File: src/rtl/instr_fetch_queue.sv
// Fetch queue: accepts PCs, issues 1-cycle-latency instruction memory reads and
// buffers returned {instr, pc, misaligned} entries in a DEPTH-entry FIFO for decode.
module instr_fetch_queue #(
    parameter int WIDTH = 32,
    parameter int DEPTH = 4
) (
    input  logic             clk,
    input  logic             rst,
    input  logic [WIDTH-1:0] pc_i,
    input  logic             pc_valid_i,
    output logic             pc_ready_o,
    input  logic             flush_i,
    output logic             mem_en_o,
    output logic [WIDTH-1:0] mem_addr_o,
    input  logic [WIDTH-1:0] mem_rdata_i,
    output logic [WIDTH-1:0] instr_o,
    output logic [WIDTH-1:0] instr_pc_o,
    output logic             instr_misaligned_o,
    output logic             instr_valid_o,
    input  logic             instr_ready_i
);

    localparam int PTR_W = (DEPTH > 1) ? $clog2(DEPTH) : 1;
    localparam logic [PTR_W:0] DEPTH_C = DEPTH[PTR_W:0];

    logic [WIDTH-1:0] fifo_instr_q [DEPTH];
    logic [WIDTH-1:0] fifo_pc_q    [DEPTH];
    logic             fifo_mis_q   [DEPTH];

    logic [PTR_W-1:0] wr_ptr_q, wr_ptr_d;
    logic [PTR_W-1:0] rd_ptr_q, rd_ptr_d;
    logic [PTR_W:0]   count_q, count_d;
    logic             inflight_valid_q, inflight_valid_d;
    logic [WIDTH-1:0] inflight_pc_q, inflight_pc_d;
    logic             inflight_mis_q, inflight_mis_d;

    logic [PTR_W:0] occupancy;
    logic           accept;
    logic           push;
    logic           pop;

    // Credit counts the in-flight read so a returning instruction always has a slot;
    // same-cycle pops are deliberately ignored to keep instr_ready_i off pc_ready_o.
    always_comb begin
        occupancy          = count_q + {{PTR_W{1'b0}}, inflight_valid_q};
        pc_ready_o         = !rst && !flush_i && (occupancy < DEPTH_C);
        accept             = pc_valid_i && pc_ready_o;
        mem_en_o           = accept;
        mem_addr_o         = pc_i;
        instr_valid_o      = (count_q != '0);
        pop                = instr_valid_o && instr_ready_i;
        push               = inflight_valid_q && !flush_i && !rst;
        instr_o            = fifo_instr_q[rd_ptr_q];
        instr_pc_o         = fifo_pc_q[rd_ptr_q];
        instr_misaligned_o = fifo_mis_q[rd_ptr_q];
    end

    always_comb begin
        wr_ptr_d         = wr_ptr_q;
        rd_ptr_d         = rd_ptr_q;
        count_d          = count_q;
        inflight_valid_d = accept;
        inflight_pc_d    = accept ? pc_i : inflight_pc_q;
        inflight_mis_d   = accept ? (|pc_i[1:0]) : inflight_mis_q;

        if (push) begin
            wr_ptr_d = wr_ptr_q + 1'b1;
        end
        if (pop) begin
            rd_ptr_d = rd_ptr_q + 1'b1;
        end
        case ({push, pop})
            2'b10:   count_d = count_q + 1'b1;
            2'b01:   count_d = count_q - 1'b1;
            default: count_d = count_q;
        endcase

        // A redirect drops the returning read and everything queued.
        if (flush_i) begin
            wr_ptr_d         = '0;
            rd_ptr_d         = '0;
            count_d          = '0;
            inflight_valid_d = 1'b0;
        end
    end

    always_ff @(posedge clk) begin
        if (rst) begin
            wr_ptr_q         <= '0;
            rd_ptr_q         <= '0;
            count_q          <= '0;
            inflight_valid_q <= 1'b0;
        end else begin
            wr_ptr_q         <= wr_ptr_d;
            rd_ptr_q         <= rd_ptr_d;
            count_q          <= count_d;
            inflight_valid_q <= inflight_valid_d;
        end
    end

    always_ff @(posedge clk) begin
        inflight_pc_q  <= inflight_pc_d;
        inflight_mis_q <= inflight_mis_d;
    end

    always_ff @(posedge clk) begin
        if (push) begin
            fifo_instr_q[wr_ptr_q] <= mem_rdata_i;
            fifo_pc_q[wr_ptr_q]    <= inflight_pc_q;
            fifo_mis_q[wr_ptr_q]   <= inflight_mis_q;
        end
    end

endmodule
File: config.mk
export PLATFORM = asap7
export DESIGN_NAME = instr_fetch_queue
export DESIGN_NICKNAME = d
export VERILOG_FILES = /design/src/rtl/instr_fetch_queue.sv
export SDC_FILE = /design/constraint.sdc
export NUM_CORES = 1
export LEC_CHECK = 0
export BUFFER_PORTS_ARGS = -buffer_cell BUFx2_ASAP7_75t_R
export CORE_MARGIN = 1
export CORE_UTILIZATION = 30
export CORNER = WC
export DETAILED_ROUTE_END_ITERATION = 10
export GPL_ROUTABILITY_DRIVEN = 0
export PLACE_DENSITY = 0.5
export SYNTH_ARGS = -nofsm -noshare
export SYNTH_HDL_FRONTEND = slang
export SYNTH_SLANG_ARGS = --single-unit
File: constraint.sdc
# times in ps, capacitances in fF
create_clock -name clk -period 510 [get_ports clk]
set_input_delay 127.5 -clock clk [delete_from_list [all_inputs] [get_ports clk]]
set_output_delay 127.5 -clock clk [all_outputs]
set_load 2 [all_outputs]
### Word level (Yosys, flattened, before mapping)

Memory sizes are Yosys's and may differ from the RTL's. A register that Yosys moved wholly into a read port is not among the register bits.
Index checks and enable logic that the tools add are counted.

| operators by class | value |
|---|---|
| shifts and indexed selects | 0 |
| div/mod/pow operators | 0 |
| $mul | 0 |
| bitwise logic cells | 0 |
| reduce and logical (&&, ||, !) cells | 12 |
| eq/ne operators | 2 |
| muxes and demuxes | 9 |
| order comparisons | 1 |
| add/sub/neg operators | 5 |

Operators by type and width:

| kind | count |
|---|---|
| 2-bit two-way mux | 6 |
| 1-bit logical AND | 6 |
| 3-bit case mux with 2 select lines | 1 |
| 2-bit by 1-bit adder with 2-bit output (second input constant) | 2 |
| 2-bit OR reduction | 2 |
| 3-bit by 1-bit adder with 3-bit output | 1 |
| 3-bit by 1-bit adder with 3-bit output (second input constant) | 1 |
| 3-bit less-than comparator (second input constant) | 1 |
| 3-bit nonzero test | 1 |
| 3-bit by 1-bit subtractor with 3-bit output (second input constant) | 1 |
| 2-bit by 1-bit == test with 1-bit output (second input constant) | 1 |
| 2-bit == test (second input constant) | 1 |
| 1-bit logical NOT | 2 |
| 1-bit two-way mux | 2 |
| 2-bit nonzero test | 1 |

| word-level totals | value |
|---|---|
| output and inout port bits | 100 |
| bits in read-only memories | 0 |
| memories | 3 |
| word-level logic and storage cells | 38 |
| bits in writable memories | 260 |
| input port bits | 69 |
| latch bits | 0 |
| register bits after elaboration | 41 |

Memories:

| name | words | width | read ports | clocked after Yosys merged registers in | write ports | RTL line | text |
|---|---|---|---|---|---|---|---|
| fifo_instr_q | 4 | 32 | 1 | 1 | 1 | 26 | `logic [WIDTH-1:0] fifo_instr_q [DEPTH];` |
| fifo_pc_q | 4 | 32 | 1 | 1 | 1 | 27 | `logic [WIDTH-1:0] fifo_pc_q [DEPTH];` |
| fifo_mis_q | 4 | 1 | 1 | 1 | 1 | 28 | `logic fifo_mis_q [DEPTH];` |

### Depth between registers and ports, before layout

Gate-level depths: netlist of run 1.

| logic depth | value |
|---|---|
| depth after elaboration | 5 |
| mapped depth | 7 |
| gate-level depth less buffers | 4 |

### Worst setup path after synthesis of run 1

No wires, ideal clock.

| timing | value |
|---|---|
| kind | register -> output |
| start point | reg (tool-made name) |
| end point | out instr_pc_o[15] |
| data arrival time | 317.4 ps |
| stages on the path, launching flop included | 7 |
| required time | 382.5 ps |
| buffers on the path | 3 |
| setup slack | 65.1 ps |
| cells stage by stage | DFFHQNx1 > BUFx2 > BUFx2 > BUFx3 > NAND2x1 > OA211x2 > AO21x1 |

RTL lines:

| element | RTL line | text |
|---|---|---|
| end: declaration | 17 | `output logic [WIDTH-1:0] instr_pc_o,` |

==> results of run 1 <==
==> flip-flops by register name, summed over array words and instances (netlist names), named ones only <==
register          cells
count_q               3
fifo_instr_q        128
fifo_mis_q            4
fifo_pc_q           128
inflight_mis_q        1
inflight_pc_q        32
inflight_valid_q      1
rd_ptr_q              2
wr_ptr_q              2
==> cell families after synthesis <==
family                    after synthesis  synth area share [%]
AOI/OAI and AO/OA                     491                  24.1
and+or+nand+nor                       456                  20.6
buffers and inverters                 315                  9.60
DFF                                   303                  45.1
xor gates and xnor gates                7                 0.573
==> layer usage <==
metal	vias up	share of wire (%)	wire, um	global-route usage [%]
M7	-	0	0	0
M1	5299	-	-	-
M3	459	46	2010	13.1
M6	0	0	0	0
M2	7138	45	1970	16.1
M4	114	6.1	266	1.70
M5	0	3.1	136	1.36
==> timing repair <==
item / CTS / global route
cloned: 0 / 14
pin swaps: 7 / 8
setup buffers: 6 / 4
gates resized for setup: 50 / 86
endpoints found under the setup margin: 67 / 67
==> power by group through the flow <==
stage	Sequential, uW	Combinational, uW	Clock [uW]
2_1_floorplan	682	178	0
3_3_place_gp	685	243	0
3_5_place_dp	685	243	0
4_1_cts	668	249	486
5_1_grt	670	267	502
6_report	667	251	476
==> cell type report <==
class                      instances  area share, %
inverter                         173           3.34
timing repair buffer             254           11.6
sequential                       303           38.9
clock buffer                      28           3.40
multi-input combinational        954           39.1
tap                              236           3.03
clock inverter                     8          0.693
==> cells in the final DEF, fill, tap and decap left out, drive strengths merged <==
cell type,synthesis,final
BUF,142,282
NOR2,134,134
CKINVDC,0,3
OR2,1,1
NAND3,1,1
INV,173,178
OR3,36,36
DFFHQN,303,303
AND2,71,71
XOR2,1,1
NAND2,198,198
OR4,6,6
XNOR2,6,6
AND3,5,5
OA211,65,65
AND5,1,1
AND4,3,3
AO21,261,261
OA21,165,165
==> worst paths after layout <==
check / end / startpoint / cells after the start
setup / recovery: instr_pc_o[23] / flip-flop / 6
hold / removal: fifo_instr_q[1][28] / mem_rdata_i[28] / 2
setup reg to reg: fifo_instr_q[1][26] / inflight_valid_q / 6
hold reg to reg: fifo_pc_q[3][0] / inflight_pc_q[0] / 2
==> Yosys cell counts <==
cell and number:
AND4x1 3, OA211x2 65, OR4x1 6, NOR2x2 2
NOR2x1 132, BUFx5 1, INVx1 173, NAND2x1 197
AND5x1 1, BUFx2 112, BUFx4f 2, DFFHQNx1 303
AND3x1 5, AO21x1 261, BUFx6f 6, OR2x2 1
OA21x2 165, BUFx3 21, XOR2x2 1, NAND2x2 1
XNOR2x2 6, OR3x1 36, AND2x2 71, NAND3x1 1
==> stage by stage <==
| step | util, % | setup TNS [ps] | hold WS [ps] |
|---|---|---|---|
| 3_3_place_gp | 32.6 | 0 | 96.6 |
| 5_1_grt | 35.1 | -7156 | 26.4 |
| 3_5_place_dp | 32.6 | 0 | 96.7 |
| 6_report | 35.1 | -5900 | 32.2 |
| 4_1_cts | 34.4 | -6351 | 27.8 |
| 2_1_floorplan | - | 0 | 94.6 |
==> results.md, run 1 <==
* Worst-margin pin slew at roughly 220 ps
* Cell Chain, Critical Path: BUFx6f, BUFx12f, BUFx3, OA211x2, AO21x1, BUFx2
* Clock buffer depth at 3
* Initial DRT Pass Iterations at 4
* ANT cells at 0
* Starting DRT DRC Count at ~260
* Die area at 759 um2
* Cells after DPL at 1896
* Mapped Area at 196 um2
* VDD IR max at about 1.9 mV
* Final Max Slew Viols at 0
* Footprint of the multi-input gates at between 80 and 90 um2
* Power Total at approximately 1400 uW
* Vias in the first global route at around 12k
* Std cell rows at 94
* Worst path top cell family by delay: buffers and inverters
* Yosys warns at 1
* Class of the most critical setup path: flip-flop to output port
* DRT Wirelength at ~4400 um
* Final worst-path cycle share at 120%
* Critical path arrival at approximately 480 ps
* Final Cell Area at ~230 um2
* FF/Latch Area at 88.4 um2
* Reg2Reg Setup Slack at 72 ps
* # DRC at 0
* Crit Path Max Fanout at 8
* Initial Utilization at 30.3%
* Layout area overhead at 16.1%
* Skew final at about 12 ps
* CP Launch Type: flip-flop
* Share of layout cells above drive strength 1 at about a third
* First-pass GRT wire length at 6500 um
* Seq pwr share at 47.8%
* Remaining Overflow, GRT at 0
* Dpl ws at between 20 and 30 ps
* Clock buffer count from CTS at 20
* Fillcell total at 3046
* Overall Global Routing Usage at 6.62%
* Status: complete, but fails checks
* Die Width at 27.5 um
* WP buf/inv at 4
* WP data required at 383 ps
* Leakage at about 3.2 uW
* Worst-Skew Late Latency at 129 ps
* CP max-delay cell: DFFHQNx3
* CTS root buf: BUFx8
* Max_slew headroom at about a third
* Internal power at a little over 1000 uW
* I/O pin total at about 170
* Synth Register Bits at just over 300
* Via Count at 13.0k
* Port buffer count at 168
* Max-cap violation count at 0
* Final count of hold timing violations at 0
* Fin crit period at 611 ps
* Core area at approximately 650 um2
* Violated checks: negative setup slack
* Layout net count at between 1.5k and 2k
* Final WS setup at -101 ps
* Worst Setup End Kind: output port
* ANT nets after route at 0
* Clock power frac at ~34%
* Top cell type's share of synthesized area at between 40% and 50%
* Achievable frequency at roughly 1600 MHz
* Max incr delay on CP at between 100 and 150 ps
* Net Switching at between 300 and 400 uW
* Cell taking the most area after synthesis: DFFHQNx1
* Gate Count Post-Synth at 1572
* Synth cell types at 24
* RSZ-0062 raised after global routing: yes
* Die Y at ~28 um
* Pin count of the biggest net entering global routing at 66
* Synth Area per Inst at 0.125 um2
* Placed instance area at between 200 and 250 um2
* Cell Count, Final, Fillers Out at around 2k
* Hold WC Path Type: input pin to flip-flop
* Synth top area cells: DFFHQNx1, AO21x1, NAND2x1, OA21x2, NOR2x1
* Sw Share at about a quarter
* Post-Synthesis Net Count at between 1.5k and 2k
* Worst-path clk slew at approximately 27 ps
* Sink Count at between 300 and 400
* WL/cell at 2.24 um
* H-tree levels at 1
* TritonCTS clock tree: built
* # setup viols final at between 60 and 70
* Sequential element share of the synthesized area at a little under half
* Vias per cell at ~6.7
* PwrDens at 6140 nW/um2
* Hold buffer count at cts at 0
* HPWL Detailed at 2760 um
* Combinational Power Share at between 15 and 20%
Power figures use the tool's default switching activity.
==> inputs of run 2 (changes only) <==
SKIP_CTS_REPAIR_TIMING = 1   (was unset)
TNS_END_PERCENT = 100   (was unset)
clock period = 750 ps   (was 510 ps; I/O delays follow)
==> results.md, run 2 (synthesized netlist as in run 1, its figures left out) <==
* ANT nets after route at 0 (unchanged)
* CP Launch Type: flip-flop
* Worst-margin pin slew at 242 ps (+23.1 ps)
* Layout net count at 1717 (-3.3%)
* Achievable frequency at between 1000 and 1500 MHz
* Core area at 647 um2 (unchanged)
* PwrDens at 4260 nW/um2 (-31%)
* Remaining Overflow, GRT at 0 (unchanged)
* Initial DRT Pass Iterations at 4 (unchanged)
* Worst Setup End Kind: output port
* Layout area overhead at 9.49%
* Final count of hold timing violations at 0 (unchanged)
* I/O pin total at 169 (unchanged)
* WL/cell at 2.23 um (-0.62%)
* Final core occ at 33.1% (-2.0 points)
* Most common cell after layout, fill and taps aside: DFFHQNx1
* Clock power frac at 32.3% (-1.8 points)
* Initial Utilization at 30.3% (unchanged)
* Overall Global Routing Usage at 6.52% (-0.10 points)
* Fin crit period at around 710 ps
* Via Count at 12.7k (-2.3%)
* Pin count of the biggest net entering global routing at 67 (+1.5%)
* Regs by FF count: fifo_instr_q x128, fifo_pc_q x128, inflight_pc_q x32
* Reg2Reg Setup Slack at 242 ps (+170 ps)
* Die Y at 27.5 um (unchanged)
* Placed instance area at 207 um2 (-1.8%)
* Max_slew headroom at 24.3% (-7.2 points)
* Sink Count at 303 (unchanged)
* Internal power at 686 uW (-34%)
* HPWL Detailed at 2610 um (-5.6%)
* Most frequent cells in the layout: DFFHQNx1, AO21x1, NAND2x1
* Vias in the first global route at 11.6k (-3.5%)
* WP data required at 563 ps (+180 ps)
* Final Cell Area at 214 um2 (-5.7%)
* Vias per cell at 6.71 (+0.83%)
* TritonCTS clock tree: built
* Sw Share at 24.6% (-0.68 points)
* Final worst-path cycle share at between 90 and 100%
* Port buffer count at 168 (unchanged)
* Class of the most critical setup path: flip-flop to output port
* # DRC at 0 (unchanged)
* Die area at 759 um2 (unchanged)
* H-tree levels at 1 (unchanged)
* Starting DRT DRC Count at 220 (-14%)
* Crit Path Max Fanout at 25 (+17)
* Worst-path clk slew at 22 ps (-5 ps)
* Seq pwr share at 49.8% (+2.0 points)
* Skew final at 10.8 ps (-1.02 ps)
* Share of layout cells above drive strength 1 at 32.8% (-2.5 points)
* Hold WC Path Type: flip-flop to flip-flop
* Critical path arrival at 518 ps (+34 ps)
* Die Width at 27.5 um (unchanged)
* First-pass GRT wire length at 6380 um (-1.9%)
* DRT Wirelength at 4220 um (-3.7%)
* VDD IR max at 1.98 mV (+3.5%)
* Combinational Power Share at 17.9% (about the same)
* Net Switching at 224 uW (-36%)
* Worst-Skew Late Latency at 125 ps (-5 ps)
* RSZ-0062 raised after global routing: no
* # setup viols final at 0 (-100%)
* Max-cap violation count at 0 (unchanged)
* CTS root buf: BUFx8
* Status: finished clean
* Final Max Slew Viols at 0 (unchanged)
* Fin Setup TNS at 0 ps (+5900 ps)
* Clock buffer depth at 3 (unchanged)
* Std cell rows at 94 (unchanged)
* ANT cells at 0 (unchanged)
* Clock buffer count from CTS at 19 (-5.0%)
* Leakage at 2.77 uW (-13%)
[run 2: cell count changes in the layout (fill, tap and decap cells not counted), moves of 2 or more]
cell,previous run,this run
BUFx12f,24,0
BUFx2,133,178
BUFx3,66,11
BUFx4f,6,3
BUFx5,1,7
BUFx6f,27,5
INVx3,3,1
[run 2: per-layer routing]
layer / up-vias / routed length, um / track usage [%]
M1: 5181 / - / -
M2: 6933 / 1910 / 16.3
M3: 473 / 1880 / 12.4
M4: 122 / 283 / 1.81
M5: 0 / 142 / 1.44
M6: 0 / 0 / 0
M7: - / 0 / 0
[run 2: area by class of cell]
cell class / instances / area, um2
repair buffers: 197 / 15.2
clock inverters: 1 / 0.102
flip-flops and latches: 303 / 88.4
multi-input cells: 954 / 88.7
clock buffers: 31 / 7.55
well taps: 236 / 6.88
inverters: 173 / 7.60
fillers: 3033 / 432
[run 2: path summary, 6_finish.rpt]
check | startpoint | depth (start not counted) | end
worst max-delay path | flip-flop | 5 | instr_pc_o[8]
worst min-delay path | inflight_pc_q[3] | 2 | fifo_pc_q[3][3]
worst max register to register | inflight_valid_q | 5 | inflight_mis_q
worst min register to register | inflight_pc_q[3] | 2 | fifo_pc_q[3][3]
[run 2: metrics by stage]
stage / cells / hold slack, ps / power [uW] / setup slack (ps)
after detailed placement: 1863 / 96.6 / 631 / 174
final: 1895 / 96.3 / 913 / 45.0
after global placement: 1863 / 96.6 / 631 / 177
after global routing: 1895 / 93.5 / 942 / 20.8
after floorplan: 1572 / 94.6 / 585 / 214
after CTS: 1895 / 94.3 / 922 / 35.7
[run 2: critical path, cell delays in order (launching register included)]
cell and delay [ps]:
DFFHQNx3 142, BUFx6f 56, BUFx6f 51, OA211x2 58, AO21x1 36, BUFx2 35
[run 2: power by group through the flow]
stage | Combinational, uW | Clock (uW) | Sequential (uW)
2_1_floorplan | 121 | 0 | 464
6_report | 163 | 295 | 454
3_3_place_gp | 165 | 0 | 466
5_1_grt | 174 | 312 | 456
3_5_place_dp | 165 | 0 | 466
4_1_cts | 166 | 301 | 454
==> inputs of run 3 (changes only) <==
CORE_UTILIZATION = 64   (was 30)
PLACE_DENSITY = 0.9   (was 0.5)
==> results.md, run 3 (synthesized netlist as in run 1, its figures left out) <==
* PwrDens at 4220 nW/um2 (-0.93%)
* Max-cap violation count at 0 (unchanged)
* First-pass GRT wire length at 5680 um (-11%)
* Cells after DPL at 1755 (-5.8%)
* Die area at 380 um2 (-50%)
* Vias in the first global route at 12.3k (+6.1%)
* Status: finished clean
* Vias per cell at 7.16 (+6.8%)
* Most common cell after layout, fill and taps aside: DFFHQNx1
* Initial DRT Pass Iterations at 4 (unchanged)
* TritonCTS clock tree: built
* Most frequent cells in the layout: DFFHQNx1, AO21x1, BUFx2
* # DRC at 0 (unchanged)
* Sink Count at 303 (unchanged)
* CTS root buf: BUFx4
* Power Total at 895 uW (-1.9%)
* Final worst-path cycle share at 96.4% (+2.4 points)
* Initial Utilization at 65.0% (+35 points)
* Clock buffer depth at 3 (unchanged)
* Port buffer count at 168 (unchanged)
* Share of layout cells above drive strength 1 at 34.2% (+1.4 points)
* CP max-delay cell: DFFHQNx3
* ANT cells at 0 (unchanged)
* Via Count at 13.1k (+2.7%)
* Overall Global Routing Usage at 11.1% (+4.5 points)
* Cell Count, Final, Fillers Out at 1822 (-3.9%)
* Cell Chain, Critical Path: BUFx6f, BUFx6f, NAND2x1, OA211x2, AO21x1, BUFx2
* CP most frequent cell: BUFx6f
* Clock buffer count from CTS at 37 (+18)
* Class of the most critical setup path: flip-flop to output port
* Remaining Overflow, GRT at 0 (unchanged)
* Final count of hold timing violations at 0 (unchanged)
* Final core occ at 70.4% (+37 points)
* Worst-path clk slew at 23 ps (about the same)
* Worst-Skew Late Latency at 137 ps (+12 ps)
* I/O pin total at 169 (unchanged)
* Die Y at 19.5 um (-29%)
* Starting DRT DRC Count at 249 (+13%)
* Critical path arrival at 536 ps (+18 ps)
* Hold WC Path Type: input pin to flip-flop
* CP Launch Type: flip-flop
* Skew final at 11.3 ps (+0.469 ps)
* Core area at 301 um2 (-53%)
* Achievable frequency at 1380 MHz (-2.5%)
* Worst Setup End Kind: output port
* WL/cell at 1.95 um (-12%)
* Layout area overhead at 8.39%
* Regs by FF count: fifo_instr_q x128, fifo_pc_q x128, inflight_pc_q x32
* Layout net count at 1741 (+1.4%)
* VDD IR max at 1.32 mV (-33%)
* HPWL Detailed at 2280 um (-13%)
* Crit Path Max Fanout at 62 (+150%)
* RSZ-0062 raised after global routing: no
* WP data required at 563 ps (about the same)
* Max_slew headroom at 24.7% (+0.39 points)
* Max incr delay on CP at 112 ps (-31 ps)
* Worst-margin pin slew at 241 ps (-1.23 ps)
* Fin crit period at 723 ps (+18.2 ps)
* ANT nets after route at 0 (unchanged)
* WP buf/inv at 3 (unchanged)
* Final Max Slew Viols at 0 (unchanged)
* DRT Wirelength at 3560 um (-16%)
* H-tree levels at 2 (+1)
* Worst path top cell family by delay: buffers and inverters
* Std cell rows at 64 (-32%)
* Die Width at 19.5 um (-29%)
* # setup viols final at 0 (unchanged)
* Pin count of the biggest net entering global routing at 73 (+9.0%)
* Fin Setup TNS at 0 ps (unchanged)
* Leakage at 2.76 uW (-0.38%)
-- run 3: cell types whose count changed in the layout (fill, tap and decap cells not counted) --
cell     before  now
BUFx2       178  202
BUFx4f        3    2
BUFx3        11    7
BUFx10        4    1
INVx2         0    1
BUFx8         3   34
BUFx4         0    5
INVx5         1    0
BUFx16f      16    0
BUFx24        1    0
-- run 3: stage by stage --
step           area [um2]  hold WS (ps)  worst slack [ps]
6_report              212          90.1              26.8
5_1_grt               212          81.4              7.56
4_1_cts               212          86.6             -1.12
3_5_place_dp          203          96.9               146
3_3_place_gp          203          96.3               153
2_1_floorplan         196          94.6               214
-- run 3: path summary, 6_finish.rpt --
kind | cells past startpoint | startpoint | end | slack, ps
setup / recovery | 6 | flip-flop | instr_pc_o[8] | 27
hold / removal | 2 | mem_rdata_i[7] | fifo_instr_q[1][7] | 90
setup reg to reg | 6 | inflight_valid_q | inflight_pc_q[14] | 238
hold reg to reg | 2 | fifo_instr_q[0][22] | fifo_instr_q[0][22] | 98
-- run 3: metal layers --
layer | global-route usage [%] | routed length [um] | vias to the layer above
M7 | 0 | 0 | -
M6 | 0 | 0 | 0
M5 | 2.57 | 117 | 0
M4 | 2.98 | 405 | 131
M3 | 23.2 | 1720 | 734
M2 | 25.1 | 1310 | 6947
M1 | - | - | 5240
-- run 3: layout make-up --
class,instances,area (um2)
Sequential cell,303,88.4
Tap cell,128,3.73
Inverter,173,7.58
Fill cell,1580,89.1
Multi-Input combinational cell,954,88.7
Timing Repair Buffer,203,15.6
Clock buffer,60,8.16
Clock inverter,1,0.0729
-- run 3: worst reg2reg max path, stage delays in order (launching register included) --
cell and delay (ps):
DFFHQNx1 73, BUFx2 58, OR3x1 56, XNOR2x2 78, NOR2x2 30, BUFx2 119
OA21x2 73
-- run 3: power breakdown --
part	total, uW	leakage, uW	internal, uW	switching [uW]
clock network	279	0.146	154	124
registers	454	0.928	433	20.6
logic	162	1.68	89.5	71.0
